--- config.mk ---
export PLATFORM = ihp-sg13g2
export DESIGN_NAME = sense_conditioner
export DESIGN_NICKNAME = d
export VERILOG_FILES = /design/src/rtl/sense_conditioner.sv
export SDC_FILE = /design/constraint.sdc
export NUM_CORES = 1
export LEC_CHECK = 0
export BUFFER_PORTS_ARGS = -buffer_cell sg13g2_buf_4
export CORE_AREA = 20 20 83 86
export CTS_BUF_LIST = sg13g2_buf_8
export CTS_CLUSTER_DIAMETER = 120
export DETAILED_ROUTE_END_ITERATION = 8
export DIE_AREA = 0 0 103 106
export SKIP_LAST_GASP = 1
export SLEW_MARGIN = 20
export SYNTH_ARGS = -nofsm -noshare
export SYNTH_HDL_FRONTEND = slang
export SYNTH_SLANG_ARGS = --single-unit
export TNS_END_PERCENT = 20
--- constraint.sdc ---
create_clock -name Clk -period 2 [get_ports Clk]
set_input_delay 0.1 -clock Clk [delete_from_list [all_inputs] [get_ports Clk]]
set_output_delay 0.1 -clock Clk [all_outputs]
set_load 0.1 [all_outputs]
--- src/rtl/sense_conditioner.sv ---
// sense_conditioner: per-channel synchronizer + debounce FSM turning entry/exit photocells into clean pulses.
// Define STUCK_DETECT_EN to add per-channel stuck-beam detection on StuckFlag.
module sense_conditioner #(
  parameter int DEB_CYCLES   = 8,
  parameter int STUCK_CYCLES = 1024
) (
  input  logic Clk,
  input  logic ResetN,
  input  logic RawIn,
  input  logic RawOut,
  output logic SenseIn,
  output logic SenseOut,
  output logic StuckFlag
);

  localparam int            CW       = $clog2(DEB_CYCLES + 1);
  localparam logic [CW-1:0] DEB_LAST = CW'(DEB_CYCLES);
  localparam logic [CW-1:0] CNT_MAX  = '1;

  typedef enum logic [1:0] {IDLE, QUAL_H, HIGH, QUAL_L} state_t;

  if (DEB_CYCLES < 2 || DEB_CYCLES > 255) begin : g_bad_deb
    $error("DEB_CYCLES out of range 2..255");
  end
  if (STUCK_CYCLES < 2 || STUCK_CYCLES > 65535) begin : g_bad_stuck
    $error("STUCK_CYCLES out of range 2..65535");
  end

  logic [1:0] raw_w;
  logic [1:0] pulse_w;
`ifdef STUCK_DETECT_EN
  logic [1:0] stuck_w;
`endif

  assign raw_w = {RawOut, RawIn};

  for (genvar gi = 0; gi < 2; gi++) begin : g_ch
    logic          sync1_q, sync2_q;
    state_t        state_q, state_d;
    logic [CW-1:0] cnt_q, cnt_d, cnt_inc;
    logic          pulse_q, pulse_d;

    always_ff @(posedge Clk or negedge ResetN) begin
      if (!ResetN) begin
        sync1_q <= 1'b0;
        sync2_q <= 1'b0;
      end else begin
        sync1_q <= raw_w[gi];
        sync2_q <= sync1_q;
      end
    end

    assign cnt_inc = (cnt_q == CNT_MAX) ? cnt_q : cnt_q + 1'b1;

    // The pulse is issued only on the QUAL_H -> HIGH edge; release never pulses.
    always_comb begin
      state_d = state_q;
      cnt_d   = cnt_q;
      pulse_d = 1'b0;
      unique case (state_q)
        IDLE: begin
          if (sync2_q) begin
            state_d = QUAL_H;
            cnt_d   = CW'(1);
          end
        end
        QUAL_H: begin
          if (!sync2_q) begin
            state_d = IDLE;
            cnt_d   = '0;
          end else if (cnt_inc >= DEB_LAST) begin
            state_d = HIGH;
            cnt_d   = '0;
            pulse_d = 1'b1;
          end else begin
            cnt_d = cnt_inc;
          end
        end
        HIGH: begin
          if (!sync2_q) begin
            state_d = QUAL_L;
            cnt_d   = CW'(1);
          end
        end
        QUAL_L: begin
          if (sync2_q) begin
            state_d = HIGH;
            cnt_d   = '0;
          end else if (cnt_inc >= DEB_LAST) begin
            state_d = IDLE;
            cnt_d   = '0;
          end else begin
            cnt_d = cnt_inc;
          end
        end
        default: begin
          state_d = IDLE;
          cnt_d   = '0;
        end
      endcase
    end

    always_ff @(posedge Clk or negedge ResetN) begin
      if (!ResetN) begin
        state_q <= IDLE;
        cnt_q   <= '0;
        pulse_q <= 1'b0;
      end else begin
        state_q <= state_d;
        cnt_q   <= cnt_d;
        pulse_q <= pulse_d;
      end
    end

    assign pulse_w[gi] = pulse_q;

`ifdef STUCK_DETECT_EN
    localparam logic [15:0] STUCK_LIMIT = 16'(STUCK_CYCLES);
    logic [15:0] stk_cnt_q, stk_cnt_d;
    logic        stuck_q, stuck_d;

    // Count while the channel will be blocked after this edge; leaving for IDLE clears everything.
    always_comb begin
      stk_cnt_d = '0;
      stuck_d   = 1'b0;
      if (state_d == HIGH || state_d == QUAL_L) begin
        stk_cnt_d = (stk_cnt_q == 16'hFFFF) ? stk_cnt_q : stk_cnt_q + 16'd1;
        stuck_d   = stuck_q | (stk_cnt_d >= STUCK_LIMIT);
      end
    end

    always_ff @(posedge Clk or negedge ResetN) begin
      if (!ResetN) begin
        stk_cnt_q <= '0;
        stuck_q   <= 1'b0;
      end else begin
        stk_cnt_q <= stk_cnt_d;
        stuck_q   <= stuck_d;
      end
    end

    assign stuck_w[gi] = stuck_d;
`endif
  end

  assign SenseIn  = pulse_w[0];
  assign SenseOut = pulse_w[1];

`ifdef STUCK_DETECT_EN
  logic stuck_flag_q;

  always_ff @(posedge Clk or negedge ResetN) begin
    if (!ResetN) stuck_flag_q <= 1'b0;
    else         stuck_flag_q <= |stuck_w;
  end

  assign StuckFlag = stuck_flag_q;
`else
  assign StuckFlag = 1'b0;
`endif

endmodule
[Word-level counts from Yosys, hierarchy flattened]
Cells that the tools add are included.
Word-level totals
  bits in registers: 18
  bits of input ports: 4
Cells by class
  add/subtract/negate cells: 2
  $lt $le $gt $ge: 2
  equal/unequal tests: 16
  muxes and demuxes: 34
  reduce and logical (&&, ||, !) cells: 6
Operators by type and width (count)
  $mux 4: 12
  $pmux 4 s4: 2
  $mux 2: 12
  $pmux 2 s4: 2
  $ne 3x3->1 const B: 4
  $add 4x1->4 const B: 2
  $eq 2x2->1 const B: 4
  $eq 4x4->1 const B: 2
  $ge 4x4->1 const B: 2
  $ne 2x2->1 const B: 4
  $reduce_and 4->1: 2
  $mux 1: 6
  $eq 2x1->1 const B: 2
  $logic_not 2->1: 2
  $reduce_and 2->1: 2

[Longest topological paths before layout]
Gate-level depths: netlist (run 1).
  depth after elaboration: 6
  gate-level depth with buffers: 3
  mapped depth without buffers: 3

[Worst setup path after synthesis (run 1)]
No wires, ideal clock.
  path type: flip-flop to flip-flop
  start: reg g_ch[1].state_q[1]
  end: reg g_ch[1].cnt_q[1]
  library setup time: 119 ps
  arrival time: 522 ps
  data required time: 1881 ps
  path slack: 1359 ps
  stages on the path, launching flop included: 4
  clock period less this slack: 641 ps
  cell sequence: dfrbpq_1 -> xor2_1 -> nor2_1 -> a21o_1
On the way
  longest elaborated chain between the ends: 3
  elaborated cells between the ends (all ways): 8
Ends and longest elaborated chain
  from (decl): RTL line 39  | state_t state_q, state_d;
  from (signal assigned): RTL line 109  | state_q <= state_d;
  $eq 2x2->1 / $logic_not 2->1 (equally long branches): RTL line 60  | unique case (state_q)
  $ne 2x2->1 (no source line)
  $reduce_and 2->1 (no source line)
  to (signal assigned): RTL line 110  | cnt_q <= cnt_d;
  to (decl): RTL line 40  | logic [CW-1:0] cnt_q, cnt_d, cnt_inc;
Several ways; a longest one is shown, not always the timed one.
A chain may end at the register's enable or synchronous reset.

[Worst setup path after layout (run 1)]
  start: reg g_ch[1].state_q[0]
  end: reg g_ch[1].state_q[1]
On the way
  longest elaborated chain between the ends: 3
  elaborated cells between the ends (all ways): 10
Ends and longest elaborated chain (RTL line)
  $eq 2x1->1 (tied with other cells): 60
  $ne 3x3->1 (no source line) / $ne 2x2->1 (equally long branches)
  $reduce_and 4->1 (no source line)
Several ways; a longest one is shown, not always the timed one.

==> results by stage, run 1 <==
Timing:
- The worst pin sits at a relative slew slack of 90.7%.
- For this run, the top clock speed supported by timing is 1320 MHz.
- The number of slew-limit violations in the final report came to 0.
- The number of hold violations in the final report is 0.
- For the pin with the worst max-slew slack, the measured transition is 0.234 ns.
- The shortest clock period the worst path allows after layout is 0.758 ns.
- The total setup violations reported at the end of the flow is 0.
- The max-fanout violation count is 0.
- The clock arrives with 0.00118 ns of skew.
- The part of the cycle the worst path needs is 37.9%.
- Setup repair after global routing left no endpoint under its margin.
- Summed over all failing endpoints, the final setup total negative slack is 0 ns.

Die:
- The overall die height is 106 microns.
- The total core area is 3770 sq um.
- The die covers 10900 sq um.
- The well-tap cell count is 0.
- The number of rows created at floorplan is 16.
- The initial standard-cell utilization of the core is 31.8%.
- The floorplan step set the die width to 103 microns.
- Pin placement for this block handled 7 I/O pins.

Setup path:
- Traced cell by cell, the critical path runs through nand4_1 -> o21ai_1.
- On the worst path, the slowest cell contributes a delay of 0.25 ns.
- The critical path is of the register to register type.
- The startpoint of the worst setup timing path is g_ch[1].state_q[0].
- The number of buffers and inverters on the critical path is 0.
- The highest fanout seen on the critical path is 7.
- The count of cell instances traversed by the critical path is 2.
- In this design, the largest share of critical-path delay is due to simple AND/OR/NAND/NOR gates.
- At the worst endpoint, the required time is 1.99 ns.
- The kind of capture point of the worst setup path is a register.
- The worst register-to-register path begins at g_ch[1].state_q[0].
- STA classifies the critical path startpoint as a register.
- The worst-case reg-to-reg path depth is 2.
- The worst endpoint data arrival time is 0.75 ns.
- The critical path's slowest cell is sg13g2_nand4_1.

Placement:
- At the end of routability-driven placement, the weighted congestion stood at 0.479.
- The number of port buffers is 5.
- After legalization and detailed placement, the total HPWL measured 1.08 mm.

Logic synthesis:
- The sequential area share after synthesis is 65.3%.
- The count of yosys warnings during synthesis is 1.
- The netlist uses 15 different library cells.
- Counting flops and latches in the post-synthesis netlist gives 16.
- The synthesized netlist net count is 62.
- Synthesis produced 58 cells.
- Each instance of the synthesized netlist takes up on average 20.7 sq um.
- The synthesized cell area is 1200 sq um.

Drt:
- The final antenna-violating net count is 0.
- The final wirelength is 1.36 mm.
- Using the TritonRoute via totals, the vias-per-cell ratio works out to 5.72.
- The via count of the routed design is 395.
- The initial detailed-routing violation count is 10.
- The post-detailed-route wirelength per cell is 19.7 microns.
- The number of detailed-route iterations in the first pass is 2.
- In the routed design, unresolved DRC markers number 0.

Clock tree:
- For this design, the sink count on the clock tree is 16.
- The number of gates resized after CTS was 0.
- The deepest clock path buffer count is 2.
- The clock latency reported for the late side of the worst-skew pair is 0.13 ns.
- Clock-pin slew was measured on the worst setup and hold paths at 0.02 ns.
- The clock buffer count from CTS is 5.
- The H-tree depth is 2.
- The clock tree root buffer cell is sg13g2_buf_8.
- TritonCTS built the clock tree.
- The number of post-CTS setup repair buffers is 0.
- The number of hold buffers added after CTS was 0.

Power:
- IR analysis of the VDD net gives a maximum drop of 2.93 mV.
- The standby leakage power is 157 nW.
- Power spread over the standard cell area amounts to 688 nW/um^2.
- After layout, the design draws a total of 0.963 mW.

Finish:
- Counting the fill cells in the layout gives 235.
- In the final design database the tool counted 75 nets.
- The number of antenna diodes in the final layout is 0.
- Compared with the post-synthesis result, the final layout area differs by 16.5%.
- The layout cell share with drive strength beyond 1 is 14.5%.

Min path:
- The worst hold path depth is 1.
- The tightest min-delay check is of the primary input to register type.
- In this run the most critical hold path is launched from RawOut.

Global route:
- The wire length of the first global-routing pass is 2.40 mm.
- Global routing used 2.13% of the available tracks across all layers.
- The total overflow reported by the global router is 0.
- The pin count of the biggest net entering global routing is 8.
- The via count of the first global-routing pass is 440.
- The number of antenna violations at the first check in global routing is 0.

Run:
- The max-cap violation count is 0.

Outcome:
- The flow ran to the end, and the final reports show no timing, DRC or antenna violations.
[per-stage QoR]
step / hold WS, ns / std cells / util, % / setup slack, ns / instance area, sq um
after floorplan: 0.132 / 58 / - / 1.36 / 1200
after CTS: 0.0512 / 69 / 37.1 / 1.22 / 1400
after global placement: 0.185 / 64 / 33.9 / 1.27 / 1280
final: 0.0551 / 69 / 37.1 / 1.24 / 1400
after global routing: 0.0471 / 69 / 37.1 / 1.11 / 1400
after detailed placement: 0.186 / 64 / 33.9 / 1.23 / 1280
[worst reg2reg max path, stage delays in order, from the launching register on]
cell and delay [ns]:
sg13g2_dfrbpq_1 0.23, sg13g2_nand4_1 0.25, sg13g2_o21ai_1 0.13
[where the power goes]
part	internal, mW	total (mW)	switching, mW
Sequential	0.534	0.589	0.0545
Combinational	0.0652	0.116	0.0511
Clock	0.183	0.258	0.0747
[flip-flops by register name, summed over array words and instances (netlist names)]
signal and flops:
SenseIn 1, g_ch.sync1_q 2, g_ch.state_q 4, SenseOut 1, g_ch.sync2_q 2, g_ch.cnt_q 6
[metal layers]
metal / routed length [microns] / up-vias / global-route usage, %
Metal1: - / 231 / -
Metal2: 751 / 164 / 5.24
Metal3: 611 / 0 / 3.52
Metal4: 0 / 0 / 0
Metal5: 0 / - / 0
[layout by cell type, fill, tap and decap left out, types with 4 or more instances in the layout]
| cell type | synthesis | final |
|---|---|---|
| sg13g2_a21oi_1 | 4 | 4 |
| sg13g2_buf_4 | 0 | 5 |
| sg13g2_buf_8 | 0 | 5 |
| sg13g2_dfrbpq_1 | 16 | 16 |
| sg13g2_nand2_1 | 6 | 6 |
| sg13g2_nand3b_1 | 6 | 6 |
| sg13g2_nor2_1 | 4 | 4 |
| sg13g2_o21ai_1 | 4 | 4 |
| sg13g2_xor2_1 | 4 | 4 |
[path summary, 6_finish.rpt]
kind / slack [ns] / end
hold / removal: 0.06 / g_ch[1].sync1_q
max in group asynchronous: 1.42 / g_ch[0].state_q[1]
min in group asynchronous: 0.16 / g_ch[0].cnt_q[0]
setup / recovery: 1.24 / g_ch[1].state_q[1]
setup reg to reg: 1.24 / g_ch[1].state_q[1]
hold reg to reg: 0.19 / g_ch[0].sync2_q
[cell families after synthesis]
| logic type | count (synthesis) | share of synthesized area, % |
|---|---|---|
| AND/OR/NAND/NOR | 22 | 17.2 |
| other | 1 | 0.604 |
| buffers and inverters | 3 | 1.51 |
| flip-flops | 16 | 65.3 |
| XOR/XNOR | 6 | 7.25 |
| AO/OA/AOI/OAI | 10 | 8.16 |
[cell usage after synthesis]
cell type / instances / share of area, %
sg13g2_nand4_1: 2 / 1.8
sg13g2_tielo: 1 / 0.60
sg13g2_nand2_1: 6 / 3.6
sg13g2_dfrbpq_1: 16 / 65
sg13g2_xnor2_1: 2 / 2.4
sg13g2_nor3_1: 2 / 1.5
sg13g2_nand3b_1: 6 / 6.3
sg13g2_a21o_1: 2 / 2.1
sg13g2_buf_1: 1 / 0.60
sg13g2_and2_1: 2 / 1.5
sg13g2_xor2_1: 4 / 4.8
sg13g2_a21oi_1: 4 / 3.0
sg13g2_inv_1: 2 / 0.91
sg13g2_nor2_1: 4 / 2.4
sg13g2_o21ai_1: 4 / 3.0
[layout make-up]
| class | instances | area, sq um | area share [%] |
|---|---|---|---|
| Sequential cell | 16 | 784 | 56.0 |
| Timing Repair Buffer | 7 | 87.1 | 6.23 |
| Clock buffer | 5 | 118 | 8.43 |
| Inverter | 2 | 10.9 | 0.778 |
| Tie cell | 1 | 7.26 | 0.519 |
| Multi-Input combinational cell | 38 | 392 | 28.0 |
Power figures use the tool's default switching activity.
==> run 2: changes to the inputs <==
==> constraint.sdc (replaced) <==
create_clock -name Clk -period 0.8 [get_ports Clk]
set_input_delay 0.04 -clock Clk [delete_from_list [all_inputs] [get_ports Clk]]
set_output_delay 0.04 -clock Clk [all_outputs]
set_load 0.1 [all_outputs]
==> results by stage, run 2 (synthesis results as in run 1) <==
Outcome:
- The flow ran to the end, and the final reports show no timing, DRC or antenna violations.

Setup path:
- STA classifies the critical path startpoint as a register.
- The critical path required time is 0.82 ns (-1.17 ns).
- The start-to-end type of the worst setup path is register to register.
- In this run the critical register-to-register path is launched from g_ch[1].state_q[1].
- The worst-case reg-to-reg path depth is 3 (+1).
- The worst endpoint data arrival time is 0.74 ns (about the same).
- The highest fanout seen on the critical path came to 4 (-3).
- STA classifies the critical path endpoint as a register.
- The startpoint of the worst setup timing path is g_ch[1].state_q[1].

Timing:
- The number of hold violations in the final report is 0 (unchanged).
- The shortest clock period the worst path allows after layout was 0.721 ns (-0.0361 ns).
- The part of the cycle the worst path needs is 90.2% (+52 points).
- Setup repair after global routing left no endpoint under its margin.
- The worst clock skew was 0.000897 ns (-0.000280 ns).
- The worst max-slew margin expressed relative to the limit is 91.6% (+0.97 points).
- The total setup violations reported at the end of the flow came to 0 (unchanged).
- The fmax was 1390 MHz (+5.0%).
- The slew of the pin with the lowest slew margin is 0.210 ns (-0.0242 ns).
- The number of slew-limit violations in the final report came to 0 (unchanged).
- The total negative slack for setup checks is 0 ns (unchanged).
- The max-fanout violation count came to 0 (unchanged).

Drt:
- The amount of wire on Metal3 after detailed routing is 690 microns (+13%).
- The sum of Metal4 wire segment lengths after detailed routing is 18 microns (+18 microns).
- The final antenna-violating net count was 0 (unchanged).
- The post-detailed-route wirelength per cell is 21.5 microns (+9.1%).
- The initial detailed-routing violation count was 27 (+17).
- The final wirelength is 1.55 mm (+14%).
- The detail-routed via count per cell came to 5.92 (+3.4%).
- The number of detailed-route iterations in the first pass is 4 (+2).
- The routed length on Metal2 was 842 microns (+12%).
- The via count of the routed design is 426 (+7.8%).
- The final routed DRC violation total is 0 (unchanged).

Power:
- The power density over cell area is 1690 nW/um^2 (+150%).
- The worst IR drop on VDD is 11.7 mV (+300%).
- The total power consumption of the routed design is 2.44 mW (+150%).
- The standby leakage power is 154 nW (-1.7%).

Clock tree:
- The CTS tree is built.
- The deepest clock path buffer count was 2 (unchanged).
- The number of instances resized during post-cts repair is 0 (unchanged).
- The CTS clock-pin slew for the worst setup and hold paths is 0.02 ns (about the same).
- The clock buffer count from CTS is 5 (unchanged).
- The number of post-CTS setup repair buffers was 0 (unchanged).
- The clock tree root buffer cell is sg13g2_buf_8.
- The H-tree depth is 2 (unchanged).
- The number of clock sinks is 16 (unchanged).
- The clock latency reported for the late side of the worst-skew pair is 0.14 ns (about the same).

Finish:
- The largest register by flop count is g_ch.cnt_q.
- The number of nets at the end of the flow is 78 (+4.0%).
- The area growth from synthesis to layout is 19.9%.
- The layout cell share with drive strength beyond 1 came to 15.3% (+0.79 points).
- The antenna cell count is 0 (unchanged).
- The largest registers in the layout are g_ch.cnt_q (6), g_ch.state_q (4).
- The flip-flop count of the largest register, all copies and words added came to 6 (unchanged).
- Leaving out fill and tap cells, the most frequent cells in the layout are sg13g2_dfrbpq_1 (16), sg13g2_nand2_1 (6), sg13g2_nand3b_1 (6), sg13g2_buf_8 (5), sg13g2_buf_4 (5).
- The most common cell after layout, fill and taps aside is sg13g2_dfrbpq_1.

Placement:
- The number of port buffers came to 5 (unchanged).
- The routability congestion estimate is 0.481 (+0.33%).
- The detailed placer's ending HPWL is 1.19 mm (+11%).

Die:
- The well-tap cell count came to 0 (unchanged).
- The I/O pin total is 7 (unchanged).
- The initial standard-cell utilization of the core is 31.8% (unchanged).
- The number of rows created at floorplan was 16 (unchanged).
- The overall die height is 106 microns (unchanged).
- The horizontal die dimension is 103 microns (unchanged).
- The total core area was 3770 sq um (unchanged).
- The area of the die is 10900 sq um (unchanged).

Global route:
- The total overflow reported by the global router came to 0 (unchanged).
- The via count of the first global-routing pass was 430 (-2.3%).
- The pin count of the biggest net entering global routing came to 8 (unchanged).
- The layer flagged by global routing as most heavily used is Metal2.
- The global routing usage on Metal2 was 6.34% (+1.1 points).
- The number of antenna violations at the first check in global routing is 0 (unchanged).
- The Metal3 capacity usage during global routing is 3.85% (+0.33 points).
- The Metal4 layer usage reported by global route was 0% (unchanged).
- The wire length of the first global-routing pass is 2.68 mm (+11%).
- The overall track demand over capacity in global routing came to 2.46% (+0.33 points).

Min path:
- The worst hold path belongs to the class primary input to asynchronous set/reset pin.

Run:
- The max-cap violation count is 0 (unchanged).
run 2: cell count changes in the layout (fill, tap and decap cells not counted), sizes merged:
| cell | before | now |
|---|---|---|
| buf | 12 | 13 |
| dlygate4sd3 | 0 | 2 |
run 2: cell type report:
cell class / count / area (sq um)
clock buffers: 5 / 118
fillers: 237 / 2330
inverters: 2 / 10.9
multi-input cells: 38 / 392
flip-flops and latches: 16 / 784
tie cells: 1 / 7.26
repair buffers: 10 / 129
run 2: power by group:
group          switching [mW]  internal (mW)  total (mW)
Sequential              0.126           1.34        1.46
Clock                   0.211          0.458       0.670
Combinational           0.137          0.173       0.310
run 2: path summary, 6_finish.rpt:
path | end | slack, ns
setup / recovery | g_ch[1].cnt_q[1] | 0.08
hold / removal | g_ch[0].cnt_q[1] | 0.10
setup reg to reg | g_ch[1].cnt_q[1] | 0.08
hold reg to reg | g_ch[1].sync2_q | 0.19
max in group asynchronous | g_ch[0].sync2_q | 0.50
min in group Clk | g_ch[1].sync2_q | 0.19
run 2: worst max-delay path: stages (launching register included):
cell and delay, ns:
sg13g2_dfrbpq_1 0.21, sg13g2_xor2_1 0.21, sg13g2_nor2_1 0.07, sg13g2_a21o_1 0.12
run 2: stage by stage:
stage | instance area (sq um) | instances | util [%] | setup WS [ns] | hold slack (ns)
floorplan | 1200 | 58 | - | 0.159 | 0.0722
detailed placement | 1290 | 65 | 34.2 | 0.0703 | 0.133
global placement | 1290 | 65 | 34.2 | 0.0965 | 0.133
global route | 1440 | 72 | 38.2 | 0.00292 | 0.0977
CTS | 1440 | 72 | 38.2 | 0.0637 | 0.0991
finish | 1440 | 72 | 38.2 | 0.0786 | 0.100
run 2: routing by layer:
metal	vias up	part of all wire, %
Metal1	236	-
Metal5	-	0
Metal4	0	1.2
Metal3	5	44
Metal2	185	54
run 2: repair_timing:
action / in CTS / in global routing
hold endpoints to repair: 2 / 0
hold buffers: 2 / 0
endpoints found under the setup margin: 0 / 1
==> run 3: changes to the inputs <==
--- a/config.mk
+++ b/config.mk
@@ -6,11 +6,11 @@
 export NUM_CORES = 1
 export LEC_CHECK = 0
 export BUFFER_PORTS_ARGS = -buffer_cell sg13g2_buf_4
-export CORE_AREA = 20 20 83 86
+export CORE_MARGIN = 20
+export CORE_UTILIZATION = 30
 export CTS_BUF_LIST = sg13g2_buf_8
 export CTS_CLUSTER_DIAMETER = 120
 export DETAILED_ROUTE_END_ITERATION = 8
-export DIE_AREA = 0 0 103 106
 export SKIP_LAST_GASP = 1
 export SLEW_MARGIN = 20
 export SYNTH_ARGS = -nofsm -noshare
==> results by stage, run 3 (synthesis results as in run 1) <==
Power:
- The standby leakage power was 156 nW (+1.4%).
- The combinational fraction of design power came to 12.5% (-0.2 points).
- The worst IR drop on VDD came to 6.45 mV (-45%).
- The power density over cell area is 1670 nW/um^2 (-1.4%).
- The sequential share of power is 60.6% (+0.7 points).
- The switching power as a share of total power is 18.9% (-0.53 points).
- The internal power is 1.97 mW (about the same).
- The net load switching power is 0.459 mW (-3.3%).
- The total power consumption of the routed design is 2.43 mW (-0.62%).
- The clock power share came to 26.9% (-0.5 points).

Finish:
- The flip-flop count of the largest register, all copies and words added is 6 (unchanged).
- The largest register by flop count is g_ch.cnt_q.
- The number of nets at the end of the flow is 79 (+1.3%).
- The antenna cell count is 0 (unchanged).
- The most common cell after layout, fill and taps aside is sg13g2_dfrbpq_1.
- The layout cell share with drive strength beyond 1 was 17.8% (+2.5 points).
- The library cells used most frequently in the layout, excluding fill and tap cells, are sg13g2_dfrbpq_1 (16), sg13g2_nand2_1 (6), sg13g2_nand3b_1 (6), sg13g2_buf_8 (5), sg13g2_buf_4 (5).
- Compared with the post-synthesis result, the final layout area differs by 20.8%.
- The largest registers in the layout are g_ch.cnt_q (6), g_ch.state_q (4).

Setup path:
- The kind of capture point of the worst setup path is a register.
- The signal on the critical path passes through nand4_1 -> o21ai_1.
- The start-to-end type of the worst setup path is register to register.
- The worst endpoint data arrival time is 0.72 ns (-0.02 ns).
- The critical path startpoint category is a register.
- The highest fanout seen on the critical path was 6 (+2).
- The critical path's slowest cell is sg13g2_dfrbpq_1.
- The critical path required time was 0.79 ns (-0.03 ns).
- The delay contributed by the slowest stage of the critical path is 0.23 ns (+0.02 ns).

Timing:
- The part of the cycle the worst path needs was 90.9% (+0.69 points).
- Setup repair after global routing could not meet its margin everywhere.
- The worst max-slew margin expressed relative to the limit is 91.6% (about the same).
- The worst hold slack came to 0.195 ns (+0.0948 ns).
- The number of slew-limit violations in the final report is 0 (unchanged).
- The shortest clock period the worst path allows after layout is 0.727 ns (+0.00553 ns).
- The total setup violations reported at the end of the flow is 0 (unchanged).
- The slew of the pin with the lowest slew margin is 0.211 ns (+0.00140 ns).
- The fmax is 1380 MHz (-0.76%).
- The worst clock skew came to 0.000580 ns (-0.000318 ns).
- The max-fanout violation count is 0 (unchanged).
- The number of hold violations in the final report is 0 (unchanged).

Clock tree:
- The number of instances resized during post-cts repair is 0 (unchanged).
- The deepest clock path buffer count came to 2 (unchanged).
- The clock buffer count from CTS came to 5 (unchanged).
- The clock tree root buffer cell is sg13g2_buf_8.
- The CTS clock-pin slew for the worst setup and hold paths was 0.02 ns (about the same).
- The H-tree depth is 2 (unchanged).
- The clock latency reported for the late side of the worst-skew pair was 0.13 ns (about the same).
- TritonCTS built the clock tree.
- The number of clock sinks is 16 (unchanged).

Drt:
- The final antenna-violating net count is 0 (unchanged).
- The detail-routed via count per cell came to 5.89 (-0.44%).
- The final wirelength is 1.47 mm (-5.5%).
- The via count of the routed design is 430 (+0.94%).
- The number of detailed-route iterations in the first pass is 4 (unchanged).
- The final routed DRC violation total is 0 (unchanged).
- The initial detailed-routing violation count was 18 (-33%).
- The post-detailed-route wirelength per cell is 20.1 microns (-6.8%).

Placement:
- The detailed placer's ending HPWL was 1.07 mm (-11%).
- The number of port buffers is 5 (unchanged).
- The routability congestion estimate is 0.478 (-0.58%).

Die:
- The I/O pin total was 7 (unchanged).
- The initial standard-cell utilization of the core was 31.6% (-0.24 points).
- The horizontal die dimension is 103 microns (+0.27%).
- The overall die height is 103 microns (-2.6%).
- The number of rows created at floorplan came to 16 (unchanged).
- The area of the die is 10700 sq um (-2.3%).
- The well-tap cell count is 0 (unchanged).
- The total core area was 3800 sq um (+0.77%).

Global route:
- The number of antenna violations at the first check in global routing is 0 (unchanged).
- The overall track demand over capacity in global routing is 2.25% (-0.21 points).
- The wire length of the first global-routing pass is 2.55 mm (-4.9%).
- The pin count of the biggest net entering global routing is 9 (+1).
- The total overflow reported by the global router was 0 (unchanged).
- The via count of the first global-routing pass is 462 (+7.4%).

Outcome:
- The flow ran to the end, and the final reports show no timing, DRC or antenna violations.

Run:
- The max-cap violation count is 0 (unchanged).

Min path:
- The type of the tightest min-delay check is register to register.
[run 3: cell types whose count changed in the layout (fill, tap and decap cells not counted)]
cell          delta
sg13g2_buf_1     -1
sg13g2_buf_2     +2
[run 3: per-layer routing]
metal	vias to the layer above	wire length, microns	GRT usage (%)
Metal5	-	0	0
Metal4	0	7	0
Metal3	2	651	3.83
Metal2	186	807	5.33
Metal1	242	-	-
[run 3: cell type report]
type	count	area, sq um
Tie cell	1	7.26
Fill cell	237	2350
Multi-Input combinational cell	38	392
Inverter	2	10.9
Sequential cell	16	784
Clock buffer	5	118
Timing Repair Buffer	11	140
[run 3: metrics by stage]
| step | setup WS [ns] | instances | util, % | TNS, ns | cell area [sq um] |
|---|---|---|---|---|---|
| floorplan | 0.159 | 58 | - | 0 | 1200 |
| global placement | 0.0758 | 65 | 34.0 | 0 | 1290 |
| detailed placement | 0.0576 | 65 | 34.0 | 0 | 1290 |
| CTS | 0.0487 | 72 | 37.9 | 0 | 1440 |
| global route | -0.00852 | 73 | 38.2 | -0.0114 | 1450 |
| finish | 0.0731 | 73 | 38.2 | 0 | 1450 |
[run 3: final timing paths]
path | startpoint | end | slack (ns) | cells past startpoint
max | g_ch[1].cnt_q[0] | g_ch[1].state_q[1] | 0.07 | 2
min | g_ch[0].sync1_q | g_ch[0].sync2_q | 0.20 | 0
max reg2reg | g_ch[1].cnt_q[0] | g_ch[1].state_q[1] | 0.07 | 2
min reg2reg | g_ch[0].sync1_q | g_ch[0].sync2_q | 0.20 | 0
max in group asynchronous | ResetN | g_ch[1].sync1_q | 0.54 | 2
min in group asynchronous | ResetN | g_ch[0].cnt_q[0] | 0.24 | 2
[run 3: power groups by stage]
| stage | combinational, mW | clock (mW) | sequential (mW) |
|---|---|---|---|
| after global placement | 0.290 | 0 | 1.47 |
| after CTS | 0.305 | 0.665 | 1.47 |
| after floorplan | 0.233 | 0 | 1.45 |
| final | 0.304 | 0.652 | 1.47 |
| after detailed placement | 0.296 | 0 | 1.48 |
| after global routing | 0.336 | 0.698 | 1.49 |
[run 3: timing repair]
action	4_1_cts	5_1_grt
hold buffers	2	0
setup endpoints to repair	0	4
setup buffers	0	1
hold endpoints to repair	2	0
[run 3: worst max-delay path: cells and delay by family, from the launching register on]
kind	cells	cell delay, ns
flops	1	0.23
compound gates	1	0.14
simple gates	1	0.23
